File: config.mk
export PLATFORM = ihp-sg13g2
export DESIGN_NAME = fetch_unit
export DESIGN_NICKNAME = d
export VERILOG_FILES = /design/src/rtl/fetch_unit.sv
export SDC_FILE = /design/constraint.sdc
export NUM_CORES = 1
export LEC_CHECK = 0
export BUFFER_PORTS_ARGS = -buffer_cell sg13g2_buf_2
export CAP_MARGIN = 20
export CORE_AREA = 20 20 159 190
export DETAILED_ROUTE_END_ITERATION = 7
export DIE_AREA = 0 0 179 210
export PLACE_DENSITY = 0.85
export SYNTH_ARGS = -nofsm -noshare
export SYNTH_HDL_FRONTEND = slang
export SYNTH_SLANG_ARGS = --single-unit
File: constraint.sdc
create_clock -name Clk -period 2.2 [get_ports Clk]
set_input_delay 0.33 -clock Clk [delete_from_list [all_inputs] [get_ports Clk]]
set_output_delay 0.33 -clock Clk [all_outputs]
set_load 0.05 [all_outputs]
File: src/rtl/fetch_unit.sv
// fetch_unit: instruction-fetch stage with PC register and IF/ID pipeline register.
//
// Ports:
//   Clk        - clock, all state updates on rising edge
//   Clrn       - asynchronous active-low reset
//   Stall      - hold PC and IF/ID (load-use hazard)
//   Pcsrc      - next-PC select: 00 seq, 01 branch, 10 jump, 11 register jump
//   Bpc/Jpc/Rpc- branch, jump and register-jump targets
//   Inst       - instruction word from instruction memory for Addr (same cycle)
//   Addr       - current PC, driven to instruction memory
//   D_Inst     - IF/ID instruction
//   D_Pc4      - IF/ID PC+4
//   D_Valid    - IF/ID holds a real instruction (0 = bubble)
//   Fetch_Cnt  - number of valid instructions delivered into IF/ID
module fetch_unit #(
    parameter logic [31:0] RESET_PC = 32'h0000_0000
) (
    input  logic        Clk,
    input  logic        Clrn,
    input  logic        Stall,
    input  logic [1:0]  Pcsrc,
    input  logic [31:0] Bpc,
    input  logic [31:0] Jpc,
    input  logic [31:0] Rpc,
    input  logic [31:0] Inst,
    output logic [31:0] Addr,
    output logic [31:0] D_Inst,
    output logic [31:0] D_Pc4,
    output logic        D_Valid,
    output logic [31:0] Fetch_Cnt
);

    typedef enum logic {
        BOOT = 1'b0,
        RUN  = 1'b1
    } state_t;

    state_t      state, state_nxt;
    logic [31:0] pc, pc_nxt;
    logic [31:0] d_inst, d_inst_nxt;
    logic [31:0] d_pc4, d_pc4_nxt;
    logic        d_valid, d_valid_nxt;
    logic [31:0] fetch_cnt, fetch_cnt_nxt;
    logic [31:0] pc_plus4;
    logic [31:0] target;

    assign pc_plus4 = pc + 32'd4;

    always_comb begin
        case (Pcsrc)
            2'b01:   target = Bpc;
            2'b10:   target = Jpc;
            default: target = Rpc;
        endcase
    end

    always_comb begin
        state_nxt     = state;
        pc_nxt        = pc;
        d_inst_nxt    = d_inst;
        d_pc4_nxt     = d_pc4;
        d_valid_nxt   = d_valid;
        fetch_cnt_nxt = fetch_cnt;
        case (state)
            BOOT: begin
                // One bubble cycle; redirect inputs are ignored here.
                state_nxt   = RUN;
                pc_nxt      = RESET_PC;
                d_inst_nxt  = '0;
                d_pc4_nxt   = '0;
                d_valid_nxt = 1'b0;
            end
            RUN: begin
                if (Pcsrc != 2'b00) begin
                    // Redirect wins over Stall; the word fetched this cycle is dropped.
                    pc_nxt      = target & ~32'h0000_0003;
                    d_inst_nxt  = '0;
                    d_pc4_nxt   = '0;
                    d_valid_nxt = 1'b0;
                end else if (!Stall) begin
                    pc_nxt        = pc_plus4;
                    d_inst_nxt    = Inst;
                    d_pc4_nxt     = pc_plus4;
                    d_valid_nxt   = 1'b1;
                    fetch_cnt_nxt = fetch_cnt + 32'd1;
                end
            end
            default: state_nxt = BOOT;
        endcase
    end

    always_ff @(posedge Clk or negedge Clrn) begin
        if (!Clrn) begin
            state     <= BOOT;
            pc        <= RESET_PC;
            d_inst    <= '0;
            d_pc4     <= '0;
            d_valid   <= 1'b0;
            fetch_cnt <= '0;
        end else begin
            state     <= state_nxt;
            pc        <= pc_nxt;
            d_inst    <= d_inst_nxt;
            d_pc4     <= d_pc4_nxt;
            d_valid   <= d_valid_nxt;
            fetch_cnt <= fetch_cnt_nxt;
        end
    end

    assign Addr      = pc;
    assign D_Inst    = d_inst;
    assign D_Pc4     = d_pc4;
    assign D_Valid   = d_valid;
    assign Fetch_Cnt = fetch_cnt;

endmodule
# --- After elaboration in Yosys (flattened, before gate mapping) ---
# Index checks and enable logic that the tools add are counted.
word_totals:
  register_bits: 130
  wordCells: 28
op_classes:
  addsub: 2
  n_eq_ne: 3
  muxes: 12
  bitwise: 3
  n_reduce_logical: 2
op_table:
  columns: ["op", "n"]
  rows:
  - ["$pmux W32 S2", 4]
  - ["$mux W32", 5]
  - ["$add A32 B1 Y32 const B", 1]
  - ["$add A32 B3 Y32 const B", 1]
  - ["$ne A3 B2 Y1 const B", 1]
  - ["$not A1 Y1", 3]
  - ["$reduce_and A3 Y1", 1]
  - ["$eq A2 B1 Y1 const B", 1]
  - ["$eq A2 B2 Y1 const B", 1]
  - ["$mux W1", 2]
  - ["$pmux W1 S2", 1]
  - ["$reduce_bool A2 Y1", 1]

# --- Depth between registers and ports, before layout ---
# Gate-level depths: netlist (run 1).
logic_depth:
  ltp_word: 4
  mapped_depth: 8
  mapped_depth_nobuf: 5

# --- Worst setup path before layout (run 1) ---
# Ideal clock, no wire load.
synth_path:
  kind: "flip-flop to flip-flop"
  start: "register pc[15] (netlist: Addr[15])"
  end: "register d_pc4[25] (netlist: D_Pc4[25])"
  setup_time_ps: 128
  arrival_time_ps: 1297
  required_ps: 2072
  path_slack_ps: 775
  stages_incl_launch_ff: 7
  period_less_slack_ps: 1425
  path_cell_list: "dfrbpq_1 -> nand4_1 -> or3_1 -> buf_2 -> nor4_1 -> xnor2_1 -> a21oi_1"
synth_via:
  elab_chain_len: 4
synth_rtl:
  columns: ["item", "line", "text"]
  rows:
  - ["from (decl)", "39", "logic [31:0] pc, pc_nxt;"]
  - ["from (signal assigned)", "102", "pc <= pc_nxt;"]
  - ["$add A32 B3 Y32", "47", "assign pc_plus4 = pc + 32'd4;"]
  - ["$mux W32", "80", "end else if (!Stall) begin"]
  - ["$mux W32", "74", "if (Pcsrc != 2'b00) begin"]
  - ["$pmux W32 S2", "64", "case (state)"]
  - ["to (signal assigned)", "104", "d_pc4 <= d_pc4_nxt;"]
  - ["to (decl)", "41", "logic [31:0] d_pc4, d_pc4_nxt;"]
# Every way passes these cells. The select of a mux whose other input is x is not followed.
# A chain may end at the register's enable or synchronous reset.

# --- Worst setup path in the final report (run 1) ---
layout_path:
  start: "register pc[15] (netlist: Addr[15])"
  end: "register pc[22] (netlist: Addr[22])"
layout_via:
  elab_chain_len: 4
layout_rtl:
  columns: ["item", "line"]
  rows:
  - ["$add A32 B3 Y32", "47"]
  - ["$mux W32", "80"]
  - ["$mux W32", "74"]
  - ["$pmux W32 S2", "64"]
# Every way passes these cells. The select of a mux whose other input is x is not followed.

==> impl_metrics.tcl, run 1 <==
set metrics [dict create \
    outcome "complete, but fails checks" \
    violations "fanout limit" \
    cp.required_ns 2.43 \
    synthTopCellsByCount "dfrbpq_1, a21oi_1, nor2_1" \
    netlist.area_leader.share_pct 48.25 \
    drt-initial-drc-count 379 \
    drive_gt1_share_pct 28.86 \
    wl_per_cell_um 28.80 \
    cts_setup_buffers 0 \
    critPathLaunchType "flop" \
    die_h_um 210 \
    dr.pass1.iters 4 \
    hold_ws_ns 0.1441 \
    tns_ns 0 \
    ys_types 36 \
    tightest_slew_ns 0.3726 \
    io_buffers 251 \
    pre_cts_ws_ns 0.5516 \
    clk_pin_slew_ns 0.02 \
    worstPathMaxFanout 8 \
    die_area_mm2 0.03759 \
    slowest_delay_ns 0.33 \
    postSynthAreaPerCell_um2 16.44 \
    hold_viol 0 \
    min_delay_path_depth 3 \
    grt_overflow 0 \
    finalCritPeriodShare_pct 75.70 \
    wl_metal4_um 1068 \
    critPathSlowestCell "nand4_1" \
    antenna_found_initial 0 \
    fin_skew_ns 0.008007 \
    cts_tree "done" \
    setup_slack_ns 0.5345 \
    metal2Wirelength_um 16390 \
    synth_area_leader_cell "dfrbpq_1" \
    viasPerCell 6.076 \
    cts_hold_buf 0 \
    synth.most_common_cell "dfrbpq_1" \
    placed_area_mm2 0.01510 \
    min_period_ns 1.665 \
    ant_nets 0 \
    post_cts_resized 0 \
    slew_headroom_pct 85.14 \
    cts_buffers 49 \
    routabilityCongestion 0.6526 \
    yosysSeqAreaShare_pct 48.25 \
    clk_latency_ns 0.36 \
    crit_chain "nand4_1 > nor3_2 > buf_1 > nand4_1 > xor2_1 > o21ai_1" \
    wl_metal3_um 14270 \
    layout.nets 1235 \
    hpwl_um 25040 \
    io_pins 262 \
    nWellTaps 0 \
    critical_path_class "reg -> reg" \
    finalWirelength_um 31730 \
    dr_total_vias 6696 \
    gr-usage-all-layers_pct 11.16 \
    hp-class "in -> reg" \
    rsz0062_at_grt "no" \
    end_kind "flop" \
    clockBufferDepth 3 \
    synth_ff_type "dfrbpq_1" \
    arrival_ns 1.90 \
    ys_ff_latch 126 \
    htree_levels 5 \
    num_antenna_cells 0 \
    p_per_area_mw_per_mm2 415.2 \
    drcViolationCount 0 \
    final_area_mm2 0.01662 \
    irDropWorstVdd_mv 6.015 \
    maxCapViolCount 0 \
    syn-instance-count 778 \
    reg2reg_depth 6 \
    slew_violations 0 \
    grt_pass1_wl_um 47330 \
    syn2layout_area_growth_pct 29.90 \
    final_core_util_pct 72.03 \
    synth_warnings 1 \
    chipWidth_um 179 \
    fanout_violations 1 \
    finalSetupViolCount 0 \
    clkSinkCount 126 \
    synth.area.top_cells "dfrbpq_1, a21oi_1, xnor2_1" \
    num-fill-cells 1031 \
    core-area_mm2 0.02307 \
    grt_pass1_vias 6603 \
    row_count 44 \
    grt_max_degree 17 \
    fmax_mhz 600.4 \
    crit_path_frequent_cell "nand4_1" \
    syn_area_mm2 0.01279 \
    start_util_pct 55.45 \
    cts_root_buf "buf_8" \
    p_leak_nw 530.7 \
]
==> metal layers <==
metal	GRT usage (%)	part of all wire, %	up-vias
Metal1	-	-	3440
Metal2	27.69	52	3090
Metal3	17.53	45	166
Metal4	0.3874	3.4	0
Metal5	0	0	-
==> area by class of cell <==
type / count / area [µm²] / area share (%)
multi-input combinational: 559 / 5850 / 35.20
sequential: 126 / 6173 / 37.14
tie: 5 / 36.29 / 0.2184
clock inverter: 2 / 10.89 / 0.06551
timing repair buffer: 340 / 2930 / 17.63
inverter: 21 / 114.3 / 0.6878
clock buffer: 49 / 1504 / 9.051
==> cells by family (layout without fill, tap and decap cells) <==
logic type	after synthesis	in the layout	synth area share, %
xor gates and xnor gates	68	68	7.716
DFF	126	126	48.25
and+or+nand+nor	284	284	20.88
other	2	5	0.1135
AOI/OAI and AO/OA	182	182	13.27
muxes	25	25	3.858
buffers and inverters	91	412	5.914
==> through the flow <==
step                total power, mW  instances
detailed placement            3.914       1051
finish                        6.900       1102
global placement              3.902       1051
floorplan                     3.672        781
global route                  7.072       1102
CTS                           6.906       1102
==> cell usage in the layout (no fill, tap or decap) <==
cell type and count:
tiehi 1, dfrbpq_1 126, a22oi_1 24, nor3_2 5, buf_2 255, and3_1 4
mux4_1 2, tielo 4, xor2_1 21, nand4_1 37, and4_1 3, a21o_1 1
or3_1 3, nor2_2 1, or4_1 2, nor3_1 7, nand2b_2 1, buf_8 33
nor4_2 7, buf_16 16, or2_1 3, and2_1 40, nand2_1 38, nor2_1 59
inv_1 23, o21ai_1 53, nand3b_1 2, nand3_1 30, nor2b_1 11, nor4_1 6
nand2b_1 25, xnor2_1 47, buf_1 85, mux2_1 23, a21oi_1 104
==> report_power, final <==
part	switching, mW	total (mW)	internal (mW)
sequential	0.0626	3.28	3.22
combinational	0.384	0.616	0.232
clock	0.852	3.00	2.15
==> sequential cells by signal, summed over array words and instances, names as in the netlist <==
register   count
Addr          30
D_Valid        1
D_Pc4         30
D_Inst        32
Fetch_Cnt     32
state          1
==> worst max-delay path: cells and delay by family, from the launching register on <==
family          cells  cell delay [ns]
compound gates      1             0.09
flops               1             0.25
buf+inv             1             0.21
simple gates        3             0.84
xor+xnor            1             0.16
==> final timing paths <==
check | startpoint | end | slack, ns
max in group asynchronous | Clrn | Addr[5] | 1.34
worst max register to register | Addr[15] | Addr[22] | 0.53
worst max-delay path | Addr[15] | Addr[22] | 0.53
worst min register to register | Fetch_Cnt[19] | Fetch_Cnt[19] | 0.29
min in group asynchronous | Clrn | D_Pc4[8] | 0.30
worst min-delay path | Inst[20] | D_Inst[20] | 0.14
Note: power is estimated with default switching activity, not from simulation.
==> inputs of run 2 (changes only) <==
--- a/config.mk
+++ b/config.mk
@@ -7,10 +7,10 @@
 export LEC_CHECK = 0
 export BUFFER_PORTS_ARGS = -buffer_cell sg13g2_buf_2
 export CAP_MARGIN = 20
-export CORE_AREA = 20 20 159 190
+export CORE_AREA = 20 20 165 196
 export DETAILED_ROUTE_END_ITERATION = 7
-export DIE_AREA = 0 0 179 210
-export PLACE_DENSITY = 0.85
+export DIE_AREA = 0 0 185 216
+export PLACE_DENSITY = 0.79
 export SYNTH_ARGS = -nofsm -noshare
 export SYNTH_HDL_FRONTEND = slang
 export SYNTH_SLANG_ARGS = --single-unit
==> constraint.sdc (replaced) <==
create_clock -name Clk -period 1.65 [get_ports Clk]
set_input_delay 0.2475 -clock Clk [delete_from_list [all_inputs] [get_ports Clk]]
set_output_delay 0.2475 -clock Clk [all_outputs]
set_load 0.05 [all_outputs]
==> impl_metrics.tcl, run 2 (synthesized netlist as in run 1, its figures left out) <==
set metrics [dict create \
    num_antenna_cells 0 \
    finalPower_mw 9.188 \
    die_area_mm2 0.03996 \
    fin_skew_ns 0.005250 \
    antenna_found_initial 0 \
    post_cts_resized 0 \
    p_int_mw 7.474 \
    p_switching_mw 1.713 \
    pwr-share-seq_pct 47.5 \
    wl_per_cell_um 28.64 \
    io_pins 262 \
    fanout_violations 1 \
    cts_tree "done" \
    clkSinkCount 126 \
    die_h_um 216 \
    hpwl_um 25720 \
    pwr-share-clk_pct 43.3 \
    syn2layout_area_growth_pct 31.19 \
    reg2reg_to "D_Pc4[30]" \
    htree_levels 5 \
    setup_slack_ns 0.1061 \
    hold_viol 0 \
    clk_pin_slew_ns 0.02 \
    outcome "complete, but fails checks" \
    maxCapViolCount 0 \
    cts_buffers 49 \
    grt_max_degree 17 \
    reg2reg_setup_slack_ns 0.11 \
    hold_path_startpoint "Inst[21]" \
    min_period_ns 1.544 \
    chipWidth_um 185 \
    gr-usage-all-layers_pct 10.65 \
    sw_frac_of_total_pct 18.65 \
    drt-initial-drc-count 384 \
    final_cell_mix "buf_2, dfrbpq_1, a21oi_1" \
    start_util_pct 52.06 \
    drive_gt1_share_pct 29.06 \
    worstPathMaxFanout 8 \
    p_leak_nw 604.8 \
    min_delay_path_depth 3 \
    dr.pass1.iters 4 \
    pwr-share-comb_pct 9.1 \
    routabilityCongestion 0.6352 \
    slew_headroom_pct 88.91 \
    finalWirelength_um 32130 \
    end_kind "flop" \
    grt_pass1_wl_um 48180 \
    drcViolationCount 0 \
    finalCritPeriodShare_pct 93.57 \
    finalSetupViolCount 0 \
    num-fill-cells 1193 \
    clk_latency_ns 0.36 \
    viasPerCell 5.899 \
    p_per_area_mw_per_mm2 547.5 \
    arrival_ns 1.77 \
    clockBufferDepth 3 \
    placed_area_mm2 0.01525 \
    tightest_slew_ns 0.2780 \
    critPathLaunchType "flop" \
    cp.required_ns 1.87 \
    reg2reg_depth 7 \
    tns_ns 0 \
    grt_pass1_vias 6689 \
    pre_cts_ws_ns 0.1203 \
    fmax_mhz 647.7 \
    hold_ws_ns 0.06703 \
    hp-class "in -> reg" \
    layout.nets 1255 \
    rsz0062_at_grt "no" \
    critical_path_class "reg -> reg" \
    io_buffers 251 \
    cts_root_buf "buf_8" \
    row_count 45 \
    final_area_mm2 0.01678 \
    irDropWorstVdd_mv 13.67 \
    core-area_mm2 0.02458 \
    r2r_start "Addr[22]" \
    holdPathEnd "D_Inst[21]" \
    nWellTaps 0 \
    final_common_cell "buf_2" \
    slew_violations 0 \
    violations "fanout limit" \
    dr_total_vias 6619 \
    ant_nets 0 \
    grt_overflow 0 \
]
## run 2: power by group through the flow
stage | clock network, mW | registers, mW | logic [mW]
floorplan | 0 | 4.57 | 0.328
global placement | 0 | 4.39 | 0.827
detailed placement | 0 | 4.40 | 0.839
CTS | 4.01 | 4.37 | 0.845
global route | 4.16 | 4.38 | 0.910
finish | 3.98 | 4.37 | 0.841
## run 2: worst max path at each step
stage	start	to	cells past startpoint
final	Addr[22]	D_Pc4[30]	7
after floorplan	Addr[15]	D_Pc4[25]	6
after global routing	Addr[3]	Addr[30]	7
after detailed placement	Addr[15]	Addr[28]	6
after global placement	Addr[15]	Addr[28]	6
after CTS	Addr[15]	Addr[28]	6
## run 2: critical path, cell delays in order, from the launching register on
cell and delay [ns]:
dfrbpq_1 0.25, nand4_1 0.29, nor2_1 0.22, nand4_1 0.19
buf_1 0.19, buf_1 0.12, nand3_1 0.05, nand4_1 0.11
## run 2: final cells by class
type | count | area [µm²] | area share (%)
Clock buffer | 49 | 1504 | 8.962
Clock inverter | 2 | 10.89 | 0.06486
Inverter | 21 | 114.3 | 0.6811
Multi-Input combinational cell | 559 | 5850 | 34.85
Sequential cell | 126 | 6173 | 36.78
Tie cell | 5 | 36.29 | 0.2162
Timing Repair Buffer | 360 | 3095 | 18.44
## run 2: repair_timing
action / 4_1_cts / 5_1_grt
hold buffers: 0 / 0
setup endpoints to repair: 0 / 2
hold endpoints to repair: 0 / 0
setup buffers: 0 / 2
## run 2: through the flow
| step | utilization (%) | cells |
|---|---|---|
| floorplan | - | 781 |
| global placement | 62.06 | 1069 |
| detailed placement | 62.06 | 1069 |
| CTS | 68.22 | 1120 |
| global route | 68.29 | 1122 |
| finish | 68.29 | 1122 |
## run 2: routing by layer
metal / global-route usage (%) / vias up / wire, µm
Metal5: 0 / - / 0
Metal4: 0.1644 / 0 / 1024
Metal3: 16.73 / 166 / 14200
Metal2: 26.68 / 2969 / 16910
Metal1: - / 3484 / -
==> inputs of run 3 (changes only) <==
--- a/config.mk
+++ b/config.mk
@@ -7,9 +7,9 @@
 export LEC_CHECK = 0
 export BUFFER_PORTS_ARGS = -buffer_cell sg13g2_buf_2
 export CAP_MARGIN = 20
-export CORE_AREA = 20 20 165 196
+export CORE_AREA = 18 18 163 194
 export DETAILED_ROUTE_END_ITERATION = 7
-export DIE_AREA = 0 0 185 216
+export DIE_AREA = 0 0 181 212
 export PLACE_DENSITY = 0.79
 export SYNTH_ARGS = -nofsm -noshare
 export SYNTH_HDL_FRONTEND = slang
==> constraint.sdc (replaced) <==
create_clock -name Clk -period 1.65 [get_ports Clk]
set_input_delay 0 -clock Clk [delete_from_list [all_inputs] [get_ports Clk]]
set_output_delay 0 -clock Clk [all_outputs]
set_load 0.05 [all_outputs]
==> impl_metrics.tcl, run 3 (synthesized netlist as in run 1, its figures left out) <==
set metrics [dict create \
    min_delay_path_depth 5 \
    cts_setup_buffers 0 \
    grt_overflow 0 \
    fmax_mhz 639.7 \
    endpoint "Addr[21]" \
    tightest_slew_ns 0.3165 \
    cp.required_ns 1.88 \
    tns_ns 0 \
    routabilityCongestion 0.6250 \
    pwr-share-comb_pct 10.2 \
    cpLargestDelayFamily "buffers and inverters" \
    critical_path_class "reg -> reg" \
    finalCritPeriodShare_pct 94.75 \
    dr.pass1.iters 5 \
    syn2layout_area_growth_pct 39.34 \
    io_pins 262 \
    fanout_violations 1 \
    critPathLaunchType "flop" \
    dr_total_vias 7241 \
    reg2reg_to "Addr[21]" \
    startpoint "state" \
    drt-initial-drc-count 436 \
    crit_path_frequent_cell "a21oi_1" \
    p_leak_nw 612.7 \
    hp-class "in -> reg" \
    slew_violations 0 \
    row_count 46 \
    sw_frac_of_total_pct 18.93 \
    clkSinkCount 126 \
    finalWirelength_um 34600 \
    rsz0062_at_grt "no" \
    worstPathMaxFanout 8 \
    reg2reg_depth 8 \
    wl_per_cell_um 29.20 \
    end_kind "flop" \
    min_period_ns 1.563 \
    instances_no_fill 1185 \
    outcome "complete, but fails checks" \
    final_core_util_pct 70.96 \
    irDropWorstVdd_mv 14.43 \
    hold_ws_ns 0.01241 \
    violations "fanout limit" \
    fin_skew_ns 0.007925 \
    die_area_mm2 0.03837 \
    pwr-share-clk_pct 43.0 \
    grt_pass1_vias 7220 \
    hpwl_um 25460 \
    layout.nets 1318 \
    final_cell_mix "buf_2, dfrbpq_1, a21oi_1" \
    p_per_area_mw_per_mm2 523.3 \
    final_common_cell "buf_2" \
    pwr-share-seq_pct 46.8 \
    cts_tree "done" \
    arrival_ns 1.80 \
    crit_chain "buf_1 > buf_2 > buf_1 > nand2b_1 > a21oi_1 > dlygate4sd3_1 > a21oi_1 > a21oi_1" \
    viasPerCell 6.111 \
    start_util_pct 50.92 \
    wl_metal3_um 14580 \
    r2r_start "state" \
    cp_num_cells 8 \
    grt_pass1_wl_um 52120 \
    nWellTaps 0 \
    ant_nets 0 \
    io_buffers 251 \
    wl_metal4_um 1790 \
    hold_viol 0 \
    maxCapViolCount 0 \
    clk_pin_slew_ns 0.02 \
    htree_levels 5 \
    cts_buffers 49 \
    drcViolationCount 0 \
    path_buf_inv 4 \
    gr-usage-all-layers_pct 11.90 \
    chipWidth_um 181 \
    slew_headroom_pct 87.38 \
    antenna_found_initial 0 \
    drive_gt1_share_pct 27.17 \
    slowest_delay_ns 0.42 \
    dp.cells 1068 \
    cts_root_buf "buf_8" \
    clockBufferDepth 3 \
    finalSetupViolCount 0 \
    p_switching_mw 1.766 \
    metal2Wirelength_um 18230 \
    critPathSlowestCell "dlygate4sd3_1" \
    core-area_mm2 0.02512 \
    clk_latency_ns 0.37 \
    grt_max_degree 17 \
    num_antenna_cells 0 \
    p_int_mw 7.562 \
    die_h_um 212 \
    reg2reg_setup_slack_ns 0.09 \
]
[run 3: worst min-delay path by stage]
stage                     slack [ns]      from         end
after global routing            0.02   Rpc[14]    Addr[14]
after CTS                      0.008   Rpc[14]    Addr[14]
after detailed placement        0.19  Inst[20]  D_Inst[20]
after floorplan                  0.1      Clrn    Addr[10]
after global placement          0.18   Inst[5]   D_Inst[5]
final                           0.01   Rpc[14]    Addr[14]
[run 3: per-layer routing]
metal | GRT usage [%] | vias to the layer above | part of all wire (%)
Metal1 | - | 3626 | -
Metal2 | 31.15 | 3340 | 53
Metal3 | 17.52 | 275 | 42
Metal4 | 0.6833 | 0 | 5.2
Metal5 | 0 | - | 0
[run 3: area by class of cell]
type,instances,area [µm²]
clock buffers,49,1504
multi-input cells,559,5850
fillers,1094,7296
flip-flops and latches,126,6173
tie cells,5,36.29
clock inverters,2,10.89
inverters,21,114.3
repair buffers,423,4139
[run 3: what timing repair did]
item / in CTS / in global routing
setup endpoints to repair: 0 / 1
hold buffers: 66 / 0
gates resized for setup: 0 / 2
endpoints found under the hold margin: 64 / 0
[run 3: worst min-delay path, stage by stage]
cell and delay (ns):
buf_2 0.06, a21oi_1 0.08, a21oi_1 0.11, a21oi_1 0.06
a21oi_1 0.04
[run 3: metrics by stage]
stage	cell area [µm²]	setup slack, ns	power (mW)
2_1_floorplan	12820	0.2247	4.896
3_3_place_gp	15230	0.2317	5.214
3_5_place_dp	15230	0.2143	5.229
4_1_cts	17820	0.06665	9.332
5_1_grt	17830	0.02554	9.581
6_report	17830	0.08668	9.328
[run 3: power by group through the flow]
stage	logic, mW	clock network, mW	registers, mW
finish	0.949	4.01	4.37
global route	1.01	4.19	4.38
CTS	0.937	4.03	4.37
detailed placement	0.830	0	4.40
global placement	0.817	0	4.40
floorplan	0.328	0	4.57
